===== src/rtl/br_predictor.sv =====
// rtl/br_predictor.sv - direct-mapped BTB with 2-bit counters, EX-stage training and mispredict redirect
module br_predictor #(
  parameter int IDX_W = 4,
  parameter int CNT_W = 16
) (
  input  logic             i_clk,
  input  logic             i_rst_n,
  input  logic [31:0]      i_fetch_pc,
  output logic             o_pred_taken,
  output logic [31:0]      o_pred_pc,
  input  logic             i_ex_valid,
  input  logic             i_ex_is_br,
  input  logic [31:0]      i_ex_pc,
  input  logic [31:0]      i_ex_target,
  input  logic             i_ex_taken,
  input  logic             i_ex_pred_taken,
  input  logic [31:0]      i_ex_pred_pc,
  output logic             o_mispred,
  output logic [31:0]      o_redirect_pc,
  output logic [CNT_W-1:0] o_mispred_cnt
);
  localparam int ENTRIES = 2 ** IDX_W;
  localparam int TAG_W   = 30 - IDX_W;

  logic             valid_q  [ENTRIES];
  logic [TAG_W-1:0] tag_q    [ENTRIES];
  logic [31:0]      target_q [ENTRIES];
  logic [1:0]       ctr_q    [ENTRIES];
  logic [CNT_W-1:0] cnt_q;

  logic [IDX_W-1:0] f_idx, e_idx;
  logic [TAG_W-1:0] f_tag, e_tag;
  logic             f_hit, e_hit, upd;
  logic             unused;

  assign f_idx = i_fetch_pc[IDX_W+1:2];
  assign f_tag = i_fetch_pc[31:IDX_W+2];
  assign e_idx = i_ex_pc[IDX_W+1:2];
  assign e_tag = i_ex_pc[31:IDX_W+2];

  // The piped-down direction bit is redundant: comparing full next-PCs covers it.
  assign unused = ^{i_fetch_pc[1:0], i_ex_pc[1:0], i_ex_pred_taken};

  assign f_hit        = valid_q[f_idx] && (tag_q[f_idx] == f_tag);
  assign o_pred_taken = f_hit && ctr_q[f_idx][1];
  assign o_pred_pc    = o_pred_taken ? target_q[f_idx] : i_fetch_pc + 32'd4;

  assign upd           = i_ex_valid && i_ex_is_br;
  assign e_hit         = valid_q[e_idx] && (tag_q[e_idx] == e_tag);
  assign o_redirect_pc = (upd && i_ex_taken) ? i_ex_target : i_ex_pc + 32'd4;
  assign o_mispred     = upd && (i_ex_pred_pc != o_redirect_pc);
  assign o_mispred_cnt = cnt_q;

  always_ff @(posedge i_clk or negedge i_rst_n) begin
    if (!i_rst_n) begin
      for (int i = 0; i < ENTRIES; i++) begin
        valid_q[i]  <= 1'b0;
        tag_q[i]    <= '0;
        target_q[i] <= '0;
        ctr_q[i]    <= 2'b01;
      end
    end else if (upd) begin
      if (e_hit) begin
        if (i_ex_taken) begin
          ctr_q[e_idx]    <= (ctr_q[e_idx] == 2'b11) ? 2'b11 : ctr_q[e_idx] + 2'd1;
          target_q[e_idx] <= i_ex_target;
        end else begin
          ctr_q[e_idx] <= (ctr_q[e_idx] == 2'b00) ? 2'b00 : ctr_q[e_idx] - 2'd1;
        end
      end else if (i_ex_taken) begin
        // Fresh entries start weakly taken; not-taken misses never allocate.
        valid_q[e_idx]  <= 1'b1;
        tag_q[e_idx]    <= e_tag;
        target_q[e_idx] <= i_ex_target;
        ctr_q[e_idx]    <= 2'b10;
      end
    end
  end

  always_ff @(posedge i_clk or negedge i_rst_n) begin
    if (!i_rst_n) begin
      cnt_q <= '0;
    end else if (o_mispred && (cnt_q != {CNT_W{1'b1}})) begin
      cnt_q <= cnt_q + 1'b1;
    end
  end

endmodule


===== config.mk =====
export PLATFORM = ihp-sg13g2
export DESIGN_NAME = br_predictor
export DESIGN_NICKNAME = d
export VERILOG_FILES = /design/src/rtl/br_predictor.sv
export SDC_FILE = /design/constraint.sdc
export NUM_CORES = 2
export LEC_CHECK = 0
export BUFFER_PORTS_ARGS = -buffer_cell sg13g2_buf_2
export CAP_MARGIN = 20
export CELL_PAD_IN_SITES_DETAIL_PLACEMENT = 1
export CELL_PAD_IN_SITES_GLOBAL_PLACEMENT = 2
export CORE_UTILIZATION = 52
export CTS_BUF_LIST = sg13g2_buf_8
export DETAILED_ROUTE_END_ITERATION = 8
export PLACE_DENSITY_LB_ADDON = 0.05
export SLEW_MARGIN = 20
export SYNTH_ARGS = -nofsm -noshare
export SYNTH_HDL_FRONTEND = slang
export SYNTH_SLANG_ARGS = --single-unit

===== constraint.sdc =====
create_clock -name i_clk -period 3.7 [get_ports i_clk]
set_clock_uncertainty 0.1 [all_clocks]
set_input_delay 0.37 -clock i_clk [delete_from_list [all_inputs] [get_ports i_clk]]
set_output_delay 0.37 -clock i_clk [all_outputs]
set_load 0.01 [all_outputs]

==> impl_metrics.tcl <==
set metrics [dict create \
    detailed_place_hpwl_um 198400 \
    placement.io_buffers 214 \
    netlist.top_cell.by_area "sg13g2_dfrbpq_1" \
    mappedNetlistArea_um2 98340 \
    final_antenna_net_count 0 \
    die_x_um 469.9 \
    worst_r2r_startpoint "tag_q[36]" \
    mostFrequentLayoutCells "992 x sg13g2_dfrbpq_1, 892 x sg13g2_mux2_1, 562 x sg13g2_buf_1, 411 x sg13g2_mux4_1, 293 x sg13g2_buf_2" \
    pin_count 216 \
    fin_nets 4782 \
    power.net_switching_mw 4.991 \
    final_hold_viol_count 0 \
    post-route-min-period_ns 3.499 \
    final.setup.tns_ns 0 \
    crit_path_slowest_cell "sg13g2_buf_1" \
    final_report_setup_violation_count 0 \
    cts_post_setup_buffers_inserted 0 \
    setup.worst_path.class "in2out" \
    grt_max_degree 17 \
    worst_skew_pair.late_latency_ns 0.47 \
    synth_top_cells_by_area "sg13g2_dfrbpq_1 49%, sg13g2_mux2_1 16%, sg13g2_mux4_1 16%" \
    final_min_period_over_clock_period 0.9456 \
    run_status "finished, violations left" \
    drt_iter0_drc 2478 \
    final.hold.worst_slack_ns 0.09475 \
    gpl_wtd_cong 0.5249 \
    first_global_vias 39230 \
    cts_inserted_buffers 174 \
    hold_path.startpoint "i_ex_target[4]" \
    seq_power_share 0.637 \
    critPathCaptureType "output pin" \
    slew_viol_final 0 \
    wirelength_um 255500 \
    critical_path_cell_count 12 \
    antenna_found_initial 2 \
    most_common_library_cell_in_the_layout_ignoring_fill_and_taps "sg13g2_dfrbpq_1" \
    critical-path-max-stage-delay_ns 0.39 \
    switching_part_of_the_total_power 0.1868 \
    cp_data_required_time_ns 3.23 \
    failed_checks "max-fanout violations" \
    die_area_um2 220800 \
    area_growth_pct 7.004 \
    fanout_violations 1 \
    grt_overflow 0 \
    clockRootBuffer "sg13g2_buf_8" \
    gr-usage-all-layers 0.1463 \
    power_share_of_the_clock_group 0.241 \
    timing.reg2reg.worst_path_depth 14 \
    net_count_of_the_mapped_netlist 4136 \
    synthesis.yosys.warnings 1 \
    cts.reportedPaths.clkPinSlew_ns 0.03 \
    path_delay_family "buffers and inverters" \
    post_drt_via_cell_ratio 7.968 \
    static_power_due_to_leakage_nw 5483 \
    drc 0 \
    hold_depth 2 \
    clock_sink_count 992 \
    post_synth_inst_count 4002 \
    worstHoldPathType "in2reg" \
    setup.worst_path.start "i_fetch_pc[2]" \
    route.vias.total 37080 \
    die_y_um 469.9 \
    initial_core_util 0.5253 \
    core_um2 187200 \
    synth.lib_cells_used.distinct 38 \
    placementRows 114 \
    grt_first_pass_wirelength_um 361200 \
    synthesized_area_per_cell_um2 24.57 \
    vdd_ir_drop_max_v 0.007588 \
    firstDrtPassIters 5 \
    comb_power_share 0.122 \
    crit_path_cells "buf_2 > buf_2 > buf_4 > buf_2 > buf_2 > buf_1 > buf_1 > mux4_1 > mux4_1 > nor2_1 > a21oi_1 > buf_2" \
    worst_setup_path_start_kind "input pin" \
    final.fill_count 10470 \
    p_int_mw 21.73 \
    num_tap_cells 0 \
    timing.critical_path.mode_cell "sg13g2_buf_2" \
    rsz0062_at_grt "no" \
    drive_gt1_frac 0.1285 \
    power.density_cell_area_nw_per_um2 254.0 \
    synth_top_area_share 0.4942 \
    wl_per_cell_um 54.91 \
    cts-root-to-sink-buffers 4 \
    max_cap_viol_count 0 \
    synth-seq-cells 992 \
    yosysSeqAreaShare 0.4942 \
    htreeDepth 5 \
    cts_tree "built" \
    worst-path-max-fanout 8 \
    critical_path_arrival_ns 3.03 \
    worst_slew_pin_slew_ns 0.6845 \
    cp.buffers_inverters 8 \
    max_slew_margin 0.7270 \
    achievable-frequency_ghz 0.2858 \
]
==> repair_timing <==
action                                  4_1_cts  5_1_grt
endpoints found under the hold margin         8       14
hold buffers                                  5        7
endpoints found under the setup margin        0        2
resized for setup                             0        2
==> sequential cells by signal, indices dropped and copies added (netlist names) <==
register       count
o_mispred_cnt     16
valid_q           16
tag_q            416
target_q         512
ctr_q             32
==> synth_stat cells, drive strengths merged <==
cell type  count
a21oi         66
dfrbpq       992
a221oi        48
inv           82
or2           23
nor3          68
xnor2        106
nor2b         21
nand2b        54
nand3         62
a22oi         29
buf          491
or3            7
and3           9
mux4         411
nor2         149
nand2        184
or4            5
and4          14
a21o           7
xor2          45
o21ai        154
nor4          25
mux2         892
nand4         42
and2          12
nand3b         4
==> cell families after synthesis <==
group	after synthesis	share of synthesized area
flops	992	0.4942
xor+xnor	151	0.02229
buf+inv	573	0.06701
simple gates	679	0.06115
compound gates	304	0.03154
mux	1303	0.3238
==> worst paths after layout <==
check,endpoint,slack [ns]
max,o_pred_pc[5],0.20
min,target_q[324],0.09
max reg2reg,ctr_q[28],0.75
min reg2reg,target_q[386],0.18
max in group asynchronous,target_q[466],2.10
min in group asynchronous,ctr_q[10],0.36
==> metal layers <==
layer   GRT usage  up-vias  wire length [um]  share of wire
Metal5  0.0004599        -               293         0.0011
Metal4   0.004605       23              7836          0.031
Metal3     0.2264      868            110600           0.43
Metal2     0.3666    18960            136700           0.54
Metal1          -    17230                 -              -
==> per-stage QoR <==
| stage | instances | util | power (mW) | instance area (um2) | worst slack, ns |
|---|---|---|---|---|---|
| after detailed placement | 4460 | 0.5384 | 20.36 | 100800 | 0.07090 |
| after CTS | 4645 | 0.5615 | 26.66 | 105100 | 0.06096 |
| after global placement | 4460 | 0.5384 | 20.17 | 100800 | 0.04916 |
| final | 4653 | 0.5621 | 26.72 | 105200 | 0.2012 |
| after floorplan | 4002 | - | 19.15 | 98340 | 1.145 |
| after global routing | 4652 | 0.5621 | 27.40 | 105200 | 0.01929 |
==> layout make-up <==
| type | count | area, um2 | area share |
|---|---|---|---|
| sequential | 992 | 48600 | 0.4618 |
| multi-input combinational | 2437 | 43160 | 0.4101 |
| timing repair buffer | 961 | 8785 | 0.08349 |
| clock buffer | 179 | 4222 | 0.04012 |
| inverter | 82 | 453.6 | 0.004311 |
| clock inverter | 1 | 7.258 | 0.00006897 |
| antenna | 1 | 5.443 | 0.00005173 |
==> power by group through the flow <==
stage | clock [mW] | combinational, mW | sequential [mW]
after detailed placement | 0 | 3.22 | 17.1
after global placement | 0 | 3.13 | 17.0
final | 6.45 | 3.26 | 17.0
after CTS | 6.41 | 3.24 | 17.0
after global routing | 6.82 | 3.47 | 17.1
after floorplan | 0 | 2.24 | 16.9
Power figures use the tool's default switching activity.
